**src/rtl/dcu_mem_arb.sv**
```systemverilog
// Owns the DCU's single memory-interface port: picks one of four requesters,
// holds the grant for the whole transaction and steers BIU acks back to the owner.
module dcu_mem_arb #(
  parameter int BEATS_LINE = 4,
  parameter int STARVE_MAX = 3
) (
  input  logic       clk,
  input  logic       reset,
  input  logic       nc_wr_req,
  input  logic       fill_req,
  input  logic       wb_req,
  input  logic       nc_rd_req,
  input  logic       normal_ack,
  input  logic       error_ack,
  output logic       mem_req,
  output logic [1:0] mem_type,
  output logic [3:0] gnt,
  output logic [2:0] beat_cnt,
  output logic [3:0] ack_normal,
  output logic [3:0] ack_error,
  output logic       arb_idle,
  output logic       spurious_ack,
  output logic [1:0] state_dbg
);

  typedef enum logic [1:0] {
    ST_IDLE = 2'd0,
    ST_XFER = 2'd1,
    ST_ERR  = 2'd2
  } state_t;

  localparam logic [1:0] TYPE_FILL = 2'b00;
  localparam logic [1:0] TYPE_WB   = 2'b01;
  localparam logic [1:0] TYPE_NCWR = 2'b10;
  localparam logic [1:0] TYPE_NCRD = 2'b11;

  localparam logic [2:0] LINE_LAST = 3'(BEATS_LINE - 1);
  localparam int         SW        = (STARVE_MAX < 1) ? 1 : $clog2(STARVE_MAX + 1);
  localparam logic [SW-1:0] SC_MAX = SW'(STARVE_MAX);

  state_t        state_q, state_d;
  logic [3:0]    gnt_q, gnt_d;
  logic [1:0]    mem_type_q, mem_type_d;
  logic [2:0]    beat_cnt_q, beat_cnt_d;
  logic [SW-1:0] starve_cnt_q, starve_cnt_d;
  logic          mem_req_q, mem_req_d;
  logic          arb_idle_q, arb_idle_d;

  logic [3:0]    win;
  logic [1:0]    win_type;
  logic [2:0]    last_beat;
  logic          in_xfer;

  // Fixed priority nc_wr > fill > wb > nc_rd, except a starved wb jumps ahead of fill.
  always_comb begin
    win      = 4'b0000;
    win_type = TYPE_FILL;
    if (nc_wr_req) begin
      win      = 4'b0001;
      win_type = TYPE_NCWR;
    end else if (wb_req && (starve_cnt_q == SC_MAX)) begin
      win      = 4'b0100;
      win_type = TYPE_WB;
    end else if (fill_req) begin
      win      = 4'b0010;
      win_type = TYPE_FILL;
    end else if (wb_req) begin
      win      = 4'b0100;
      win_type = TYPE_WB;
    end else if (nc_rd_req) begin
      win      = 4'b1000;
      win_type = TYPE_NCRD;
    end
  end

  assign last_beat = ((mem_type_q == TYPE_FILL) || (mem_type_q == TYPE_WB)) ? LINE_LAST : 3'd0;

  always_comb begin
    state_d      = state_q;
    gnt_d        = gnt_q;
    mem_type_d   = mem_type_q;
    beat_cnt_d   = beat_cnt_q;
    starve_cnt_d = starve_cnt_q;
    mem_req_d    = mem_req_q;
    arb_idle_d   = arb_idle_q;
    case (state_q)
      ST_IDLE: begin
        if (win != 4'b0000) begin
          state_d    = ST_XFER;
          gnt_d      = win;
          mem_type_d = win_type;
          beat_cnt_d = 3'd0;
          mem_req_d  = 1'b1;
          arb_idle_d = 1'b0;
          if (win == 4'b0100) begin
            starve_cnt_d = '0;
          end else if ((win == 4'b0010) && wb_req && (starve_cnt_q != SC_MAX)) begin
            starve_cnt_d = starve_cnt_q + 1'b1;
          end
        end
      end
      ST_XFER: begin
        if (error_ack) begin
          state_d    = ST_ERR;
          gnt_d      = 4'b0000;
          mem_type_d = TYPE_FILL;
          beat_cnt_d = 3'd0;
          mem_req_d  = 1'b0;
        end else if (normal_ack) begin
          if (beat_cnt_q == last_beat) begin
            state_d    = ST_IDLE;
            gnt_d      = 4'b0000;
            mem_type_d = TYPE_FILL;
            beat_cnt_d = 3'd0;
            mem_req_d  = 1'b0;
            arb_idle_d = 1'b1;
          end else begin
            beat_cnt_d = beat_cnt_q + 3'd1;
          end
        end
      end
      ST_ERR: begin
        state_d    = ST_IDLE;
        arb_idle_d = 1'b1;
      end
      default: begin
        state_d    = ST_IDLE;
        gnt_d      = 4'b0000;
        mem_type_d = TYPE_FILL;
        beat_cnt_d = 3'd0;
        mem_req_d  = 1'b0;
        arb_idle_d = 1'b1;
      end
    endcase
  end

  always_ff @(posedge clk or posedge reset) begin
    if (reset) begin
      state_q      <= ST_IDLE;
      gnt_q        <= 4'b0000;
      mem_type_q   <= TYPE_FILL;
      beat_cnt_q   <= 3'd0;
      starve_cnt_q <= '0;
      mem_req_q    <= 1'b0;
      arb_idle_q   <= 1'b1;
    end else begin
      state_q      <= state_d;
      gnt_q        <= gnt_d;
      mem_type_q   <= mem_type_d;
      beat_cnt_q   <= beat_cnt_d;
      starve_cnt_q <= starve_cnt_d;
      mem_req_q    <= mem_req_d;
      arb_idle_q   <= arb_idle_d;
    end
  end

  // Acks are steered combinationally so the owner sees them in the BIU's cycle.
  assign in_xfer      = (state_q == ST_XFER);
  assign ack_error    = (in_xfer && error_ack) ? gnt_q : 4'b0000;
  assign ack_normal   = (in_xfer && normal_ack && !error_ack) ? gnt_q : 4'b0000;
  assign spurious_ack = !in_xfer && !reset && (normal_ack || error_ack);

  assign mem_req   = mem_req_q;
  assign mem_type  = mem_type_q;
  assign gnt       = gnt_q;
  assign beat_cnt  = beat_cnt_q;
  assign arb_idle  = arb_idle_q;
  assign state_dbg = state_q;

endmodule
```
**config.mk**
```make
export PLATFORM = ihp-sg13g2
export DESIGN_NAME = dcu_mem_arb
export DESIGN_NICKNAME = d
export VERILOG_FILES = /design/src/rtl/dcu_mem_arb.sv
export SDC_FILE = /design/constraint.sdc
export NUM_CORES = 1
export LEC_CHECK = 0
export BUFFER_PORTS_ARGS = -buffer_cell sg13g2_buf_2
export CORE_MARGIN = 25
export CORE_UTILIZATION = 33
export DETAILED_ROUTE_END_ITERATION = 7
export GPL_TIMING_DRIVEN = 0
export PLACE_DENSITY_LB_ADDON = 0.08
export SETUP_SLACK_MARGIN = 0.1
export SYNTH_ARGS = -nofsm -noshare
export SYNTH_HDL_FRONTEND = slang
export SYNTH_SLANG_ARGS = --single-unit
```
**constraint.sdc**
```tcl
create_clock -name clk -period 0.85 [get_ports clk]
set_input_delay 0.1275 -clock clk [delete_from_list [all_inputs] [get_ports clk]]
set_output_delay 0.1275 -clock clk [all_outputs]
set_load 0.02 [all_outputs]
```
**ihp-sg13g2_excerpts/config.mk**
```make
# From ihp-sg13g2/config.mk (excerpt)
# A value set with ?= is a default, which the design's own settings replace.
export DONT_USE_CELLS += \
sg13g2_lgcp_1 \
sg13g2_sighold \
sg13g2_slgcp_1 \
sg13g2_dfrbp_2
export CORE_MARGIN ?= 17.5
export PLACE_DENSITY ?= 0.65
export MIN_ROUTING_LAYER    ?= Metal2
export MAX_ROUTING_LAYER    ?= Metal5
```
**ihp-sg13g2_excerpts/tech.lef**
```lef
# From ihp-sg13g2/lef/sg13g2_tech.lef (excerpt)
LAYER Metal1
  TYPE ROUTING ;
  DIRECTION HORIZONTAL ;
  PITCH 0.42 ;
  WIDTH 0.16 ;
END Metal1
LAYER Metal2
  TYPE ROUTING ;
  DIRECTION VERTICAL ;
  PITCH 0.48 ;
  WIDTH 0.20 ;
END Metal2
LAYER Metal3
  TYPE ROUTING ;
  DIRECTION HORIZONTAL ;
  PITCH 0.42 ;
  WIDTH 0.20 ;
END Metal3
LAYER Metal4
  TYPE ROUTING ;
  DIRECTION VERTICAL ;
  PITCH 0.48 ;
  WIDTH 0.20 ;
END Metal4
LAYER Metal5
  TYPE ROUTING ;
  DIRECTION HORIZONTAL ;
  PITCH 0.42 ;
  WIDTH 0.20 ;
END Metal5
# From ihp-sg13g2/lef/sg13g2_stdcell.lef (excerpt)
SITE CoreSite
  CLASS CORE ;
  SIZE 0.48 BY 3.78 ;
END CoreSite
```
**ihp-sg13g2_excerpts/setRC.tcl**
```tcl
# From ihp-sg13g2/setRC.tcl (excerpt)
# kohm/um and pF/um, for estimates until the routed wires are extracted.
set_layer_rc -layer Metal2 -resistance 2.53519E-03 -capacitance 1.69121E-04
set_layer_rc -layer Metal3 -resistance 1.54329E-03 -capacitance 1.82832E-04
set_layer_rc -layer Metal4 -resistance 6.31424E-04 -capacitance 1.66454E-04
set_layer_rc -layer Metal5 -resistance 6.84051E-04 -capacitance 8.57431E-05
set_wire_rc -signal -resistance 2.07259E-03 -capacitance 1.73072E-04
set_wire_rc -clock -resistance 2.48603E-03 -capacitance 1.44812E-04
```
**ihp-sg13g2_excerpts/cells.lib**
```liberty
/* Excerpt of the cell library that the flow read, with its values unchanged. It holds, for a
   selection of cell families, the type with the most total area after synthesis. Some cells of the
   worst setup path after layout are included. Delay tables are given for some arcs of that path.
   The other tables are samples, cut to their first index points. Everything else is left out. */
/* ihp-sg13g2/lib/sg13g2_stdcell_typ_1p20V_25C.lib */
library (sg13g2_stdcell_typ_1p20V_25C) {
  delay_model : table_lookup;
  capacitive_load_unit (1,pf);
  leakage_power_unit : "1pW";
  time_unit : "1ns";
  voltage_unit : "1V";
  nom_temperature : 25;
  nom_voltage : 1.2;
  operating_conditions (sg13g2_stdcell_typ_1p20V_25C) {
    process : 1;
    temperature : 25;
    voltage : 1.2;
  }
  lu_table_template (TIMING_DELAY_7x7ds1) {
    variable_1 : input_net_transition;
    variable_2 : total_output_net_capacitance;
  }
  power_lut_template (passive_POWER_7x1ds1) {
    variable_1 : input_transition_time;
  }
  cell (sg13g2_and2_1) {
    area : 9.072;
    cell_leakage_power : 137.61;
    pin (X) {
      direction : "output";
      function : "(A*B)";
    }
    pin (A) {
      direction : "input";
      capacitance : 0.00254256;
      rise_capacitance : 0.00254437;
      fall_capacitance : 0.00254074;
    }
    pin (B) {
      direction : "input";
      capacitance : 0.00253612;
      rise_capacitance : 0.0025895;
      fall_capacitance : 0.00248274;
    }
  }
  cell (sg13g2_and2_2) {
    area : 10.8864;
    pin (X) {
      direction : "output";
      function : "(A*B)";
      timing () {
        related_pin : "B";
        timing_sense : positive_unate;
        timing_type : combinational;
        cell_rise (TIMING_DELAY_7x7ds1) {
          index_1 ("0.0186, 0.0966, 0.174, 0.3294, 0.6408, 1.263, 2.5074");
          index_2 ("0.001, 0.0468, 0.078, 0.1296, 0.216, 0.36, 0.6");
          values ( \
            "0.0863817, 0.164218, 0.208246, 0.280281, 0.400073, 0.599395, 0.931629", \
            "0.119986, 0.198528, 0.24261, 0.314469, 0.434329, 0.633674, 0.965843", \
            "0.144608, 0.224905, 0.269037, 0.341002, 0.460875, 0.660283, 0.993076", \
            "0.181627, 0.265615, 0.309697, 0.381248, 0.500942, 0.700111, 1.03208", \
            "0.235511, 0.327055, 0.370792, 0.442369, 0.561368, 0.760781, 1.09274", \
            "0.307934, 0.414085, 0.460001, 0.531162, 0.650285, 0.849322, 1.18049", \
            "0.403586, 0.532255, 0.582371, 0.656539, 0.775702, 0.97391, 1.30546" \
          );
        }
      }
    }
    pin (A) {
      direction : "input";
      capacitance : 0.00253864;
      rise_capacitance : 0.00254264;
      fall_capacitance : 0.00253463;
    }
    pin (B) {
      direction : "input";
      capacitance : 0.00255322;
      rise_capacitance : 0.00261141;
      fall_capacitance : 0.00249503;
    }
  }
  cell (sg13g2_dfrbpq_1) {
    area : 48.9888;
    cell_leakage_power : 510.516;
    pin (Q) {
      direction : "output";
      function : "IQ";
    }
    pin (CLK) {
      direction : "input";
      capacitance : 0.00276968;
      rise_capacitance : 0.00296935;
      fall_capacitance : 0.00253673;
      internal_power () {
        rise_power (passive_POWER_7x1ds1) {
          index_1 ("0.0186, 0.0966, 0.174");
          values ( \
            "0.0110468, 0.0106605, 0.0106869" \
          );
        }
      }
    }
    pin (D) {
      direction : "input";
      capacitance : 0.00141962;
      rise_capacitance : 0.00140953;
      fall_capacitance : 0.00142972;
    }
    pin (RESET_B) {
      direction : "input";
      capacitance : 0.00508666;
      rise_capacitance : 0.00509659;
      fall_capacitance : 0.00507838;
    }
    ff (IQ,IQN) {
      clear : "RESET_B'";
      clocked_on : "CLK";
      next_state : "D";
    }
  }
  cell (sg13g2_nand2_1) {
    area : 7.2576;
    cell_leakage_power : 81.2456;
    pin (Y) {
      direction : "output";
      function : "!(A*B)";
    }
    pin (A) {
      direction : "input";
      capacitance : 0.00288593;
      rise_capacitance : 0.00292764;
      fall_capacitance : 0.00284422;
    }
    pin (B) {
      direction : "input";
      capacitance : 0.00297812;
      rise_capacitance : 0.00309603;
      fall_capacitance : 0.0028602;
    }
  }
  cell (sg13g2_nor3_2) {
    area : 16.3296;
    pin (Y) {
      direction : "output";
      function : "!(A+B+C)";
      timing () {
        related_pin : "C";
        timing_sense : negative_unate;
        timing_type : combinational;
        cell_rise (TIMING_DELAY_7x7ds1) {
          index_1 ("0.0186, 0.0966, 0.174, 0.3294, 0.6408, 1.263, 2.5074");
          index_2 ("0.001, 0.0468, 0.078, 0.1296, 0.216, 0.36, 0.6");
          values ( \
            "0.0462979, 0.253526, 0.390759, 0.617562, 0.997037, 1.62928, 2.68308", \
            "0.0695274, 0.282839, 0.420789, 0.648393, 1.02916, 1.66096, 2.71514", \
            "0.0837911, 0.313448, 0.451341, 0.678827, 1.05892, 1.69223, 2.74592", \
            "0.103388, 0.372808, 0.514885, 0.74282, 1.1224, 1.75539, 2.80949", \
            "0.131708, 0.469908, 0.631673, 0.872589, 1.25616, 1.88833, 2.94145", \
            "0.171893, 0.606864, 0.806901, 1.08925, 1.50625, 2.1514, 3.20189", \
            "0.229713, 0.794729, 1.05377, 1.40776, 1.91268, 2.63493, 3.73142" \
          );
        }
      }
    }
    pin (A) {
      direction : "input";
      capacitance : 0.00575969;
      rise_capacitance : 0.00569391;
      fall_capacitance : 0.00582547;
    }
    pin (B) {
      direction : "input";
      capacitance : 0.0057518;
      rise_capacitance : 0.00575015;
      fall_capacitance : 0.00575344;
    }
    pin (C) {
      direction : "input";
      capacitance : 0.00557185;
      rise_capacitance : 0.00574315;
      fall_capacitance : 0.00540054;
    }
  }
  cell (sg13g2_o21ai_1) {
    area : 9.072;
    cell_leakage_power : 126.64;
    pin (Y) {
      direction : "output";
      function : "!((A1+A2)*B1)";
    }
    pin (A1) {
      direction : "input";
      capacitance : 0.00337155;
      rise_capacitance : 0.00346418;
      fall_capacitance : 0.00327892;
    }
    pin (A2) {
      direction : "input";
      capacitance : 0.0033406;
      rise_capacitance : 0.00352754;
      fall_capacitance : 0.00315366;
    }
    pin (B1) {
      direction : "input";
      capacitance : 0.00320963;
      rise_capacitance : 0.00329962;
      fall_capacitance : 0.00311964;
    }
  }
}
```
# Use of the excerpt's cells after synthesis
[synth_cell_usage] cell="dfrbpq_1" count=15 area_um2=734.8
[synth_cell_usage] cell="o21ai_1" count=18 area_um2=163.3
[synth_cell_usage] cell="and2_1" count=9 area_um2=81.6
[synth_cell_usage] cell="nand2_1" count=10 area_um2=72.6
[synth_cell_usage] cell="nor3_2" count=2 area_um2=32.7
[synth_cell_usage] cell="types not in the excerpt (19)" count=55 area_um2=513.3
[synth_cell_usage] cell="total" count=109 area_um2=1598.3

# Worst setup path after layout, arc by arc
# Loads are pin plus wire capacitance. Wire resistance can move a delay away from a plain table lookup.
[layout_path_start] path_type="reg-to-output" launch_clock_arrival_ns=0.1854
[layout_arcs] cell="dfrbpq_2" arc="CLK -> Q" edge_in_out="rise -> fall" wire_delay_in_ns=0.0000 input_slew_ns=0.0493 fanout=2 output_load_pF=0.0060 cell_delay_ns=0.1884 out_arrival_ns=0.3738
[layout_arcs] cell="nand2b_2" arc="A_N -> Y" edge_in_out="fall -> fall" wire_delay_in_ns=0.0000 input_slew_ns=0.0240 fanout=2 output_load_pF=0.0135 cell_delay_ns=0.1152 out_arrival_ns=0.4891
[layout_arcs] cell="nor3_2" arc="C -> Y" edge_in_out="fall -> rise" wire_delay_in_ns=0.0002 input_slew_ns=0.0564 fanout=2 output_load_pF=0.0088 cell_delay_ns=0.0934 out_arrival_ns=0.5826
[layout_arcs] cell="buf_2" arc="A -> X" edge_in_out="rise -> rise" wire_delay_in_ns=0.0001 input_slew_ns=0.0933 fanout=4 output_load_pF=0.0260 cell_delay_ns=0.1304 out_arrival_ns=0.7131
[layout_arcs] cell="and2_2" arc="B -> X" edge_in_out="rise -> rise" wire_delay_in_ns=0.0005 input_slew_ns=0.0640 fanout=1 output_load_pF=0.0106 cell_delay_ns=0.1223 out_arrival_ns=0.8360
[layout_arcs] cell="buf_8" arc="A -> X" edge_in_out="rise -> rise" wire_delay_in_ns=0.0001 input_slew_ns=0.0411 fanout=1 output_load_pF=0.0226 cell_delay_ns=0.0752 out_arrival_ns=0.9113
[layout_path_end] arrival_time_ns=0.9116 t_required_ns=0.7225 slack_ns=-0.1891

==> flow_summary.json <==
{
  "grt_pass1_wl_mm": 6.66,
  "die_h_um": 120,
  "cp_slowest_cell": "dfrbpq_2",
  "drv_fanout": 0,
  "setup-violations-final": 20,
  "cp-end-kind": "primary output",
  "drt_pass1_iterations": 4,
  "clock_skew_ns": 0.0108,
  "via_count": 1004,
  "cts.sinks": 15,
  "ys_ff_latch": 15,
  "yosys.area.top_type": "dfrbpq_1",
  "insertion_delay_ns": 0.19,
  "overflow": 0,
  "p_int_w": 0.00208,
  "yosys_warnings": 1,
  "htreeDepth": 2,
  "hold_path.class": "in2reg",
  "antenna_left": 0,
  "track_usage_pct": 4.34,
  "multi_input_area_um2": 833,
  "area_growth_pct": 52.9,
  "cap_viol_max_count": 0,
  "drt-total-wl_mm": 4.26,
  "worstSetupPathType": "reg2out",
  "period_share_pct": 122,
  "wl_metal3_mm": 1.93,
  "io_pins": 30,
  "path_clk_slew_ns": 0.05,
  "final-hold-violation-count": 0,
  "clk_path_buf_depth": 2,
  "drive_gt1_share_pct": 40.7,
  "portBuffers": 29,
  "grt_max_degree": 9,
  "drc": 0,
  "cts_root_buf": "buf_2",
  "fin_crit_ns": 1.04,
  "antenna_cells": 0,
  "timing.final.ws_setup_ns": -0.189,
  "path_max_fanout": 4,
  "syn_avg_cell_area_um2": 14.7,
  "dieArea_um2": 14300,
  "final_common_cell": "buf_2",
  "grt_pass1_vias": 1023,
  "routed_via_density": 5.84,
  "rsz0062_at_grt": "yes",
  "crit_arrival_ns": 0.91,
  "syn_area_um2": 1600,
  "synth.area.top_cells": "dfrbpq_1 (46%), o21ai_1 (10%), and2_1 (5.1%)",
  "worstSetupStartpointType": "register",
  "antenna_found_initial": 0,
  "leakage_nw": 159,
  "dp_slack_ns": -0.131,
  "outcome": "complete, but fails checks",
  "swShare_pct": 31.8,
  "taps": 0,
  "row_count": 18,
  "yosysTopAreaCellShare_pct": 46.0,
  "placed_cells": 141,
  "syn_inst": 109,
  "slew_headroom_pct": 90.7,
  "synth_cell_types": 24,
  "fmax_ghz": 0.962,
  "layout.cells.non_filler": 172,
  "crit_required_ns": 0.72,
  "start_util_pct": 34.0,
  "final_cell_mix": "buf_2 (29), o21ai_1 (18), buf_1 (18)",
  "synth-seq-area-share_pct": 46.0,
  "area.sequential_um2": 744,
  "power_frac_seq_pct": 45.9,
  "max_stage_delay_ns": 0.19,
  "layout.nets": 179,
  "p_per_area_nw_per_um2": 1250,
  "tightest_slew_ns": 0.232,
  "post_drt_wl_per_cell_um": 24.8,
  "ir_drop_uv": 8100,
  "violations": "setup timing",
  "syn_nets": 117,
  "numCtsBuffers": 5,
  "p_clk_share_pct": 10.4,
  "wl_metal4_um": 145,
  "metal2Wirelength_mm": 2.18,
  "num-fill-cells": 284,
  "finalPower_w": 0.00305,
  "cp_cell_sequence": "nand2b_2 > nor3_2 > buf_2 > and2_2 > buf_8",
  "pwr-share-comb_pct": 43.7,
  "p_switching_w": 0.000972,
  "coreArea_um2": 4700,
  "drv_slew": 0,
  "dieWidth_um": 120,
  "place_congestion": 0.510,
  "dp_hpwl_mm": 3.08,
  "drtIter0Drc": 76,
  "cts_tree": "done"
}
-- per-layer routing --
layer   part of all wire, %  track usage [%]  vias to the layer above
Metal5                    0                0                        -
Metal2                   51             10.5                      461
Metal1                    -                -                      516
Metal3                   45             7.07                       27
Metal4                  3.4            0.233                        0
-- stage by stage --
step / TNS [ns] / utilization [%] / cell area, um^2 / hold slack, ns
after floorplan: 0 / - / 1630 / 0.233
after global placement: -1.37 / 40.2 / 1890 / 0.275
after detailed placement: -1.29 / 40.6 / 1910 / 0.277
after CTS: -1.82 / 49.1 / 2310 / 0.148
after global routing: -3.56 / 52.0 / 2440 / 0.146
final: -2.14 / 52.0 / 2440 / 0.158
-- cells in the mapped netlist (all sizes together) --
master,instances
and3,3
buf,2
a22oi,4
a21oi,5
a221oi,3
nor2,7
or4,1
nand3,3
a21o,1
nor2b,6
o21ai,18
nor3,6
nand2,11
inv,10
dfrbpq,15
nor4,1
nand2b,3
nand4,1
and2,9
-- layout make-up --
| cell class | instances | share of cell area (%) |
|---|---|---|
| buffer | 2 | 1.56 |
| clock buffer | 7 | 2.45 |
| clock inverter | 1 | 0.223 |
| inverter | 10 | 2.45 |
| multi-input combinational | 82 | 34.1 |
| sequential | 15 | 30.4 |
| timing repair buffer | 55 | 28.8 |
-- critical path, delay by kind of cell (launching register included) --
| family | cells | cell delay (ns) |
|---|---|---|
| flip-flops | 1 | 0.19 |
| AND/OR/NAND/NOR | 3 | 0.33 |
| buffers and inverters | 2 | 0.21 |
-- path summary, 6_finish.rpt --
kind                               from              end  slack (ns)  cells after the start
min in group asynchronous         reset     state_dbg[0]        0.41                      3
hold reg to reg                arb_idle         arb_idle        0.30                      2
hold / removal               normal_ack      beat_cnt[1]        0.16                      3
setup reg to reg           state_dbg[1]  starve_cnt_q[1]       -0.12                      7
setup / recovery           state_dbg[1]    ack_normal[3]       -0.19                      5
max in group asynchronous         reset           gnt[3]        0.40                      3
-- cells by family after synthesis --
group,after synthesis,synth area share (%)
AOI/OAI and AO/OA,31,19.6
buffers and inverters,12,4.54
and+or+nand+nor,51,29.9
DFF,15,46.0
-- state kept, by name, summed over array words and instances (netlist names) --
name	cells
mem_req	1
state_dbg	2
starve_cnt_q	2
gnt	4
beat_cnt	3
arb_idle	1
mem_type	2
-- power by group through the flow --
| stage | sequential [W] | clock (W) | combinational, W |
|---|---|---|---|
| global route | 0.00143 | 0.000373 | 0.00146 |
| detailed placement | 0.00143 | 0 | 0.000915 |
| global placement | 0.00142 | 0 | 0.000903 |
| floorplan | 0.00149 | 0 | 0.000506 |
| CTS | 0.00140 | 0.000333 | 0.00121 |
| finish | 0.00140 | 0.000317 | 0.00134 |
-- repair_timing --
item                       CTS  global route
resized for setup           21            11
hold buffers                 0             0
setup buffers               18             5
setup endpoints to repair   23            25
pin swaps                   11             7
No activity file was read; power rests on OpenSTA's default activity.
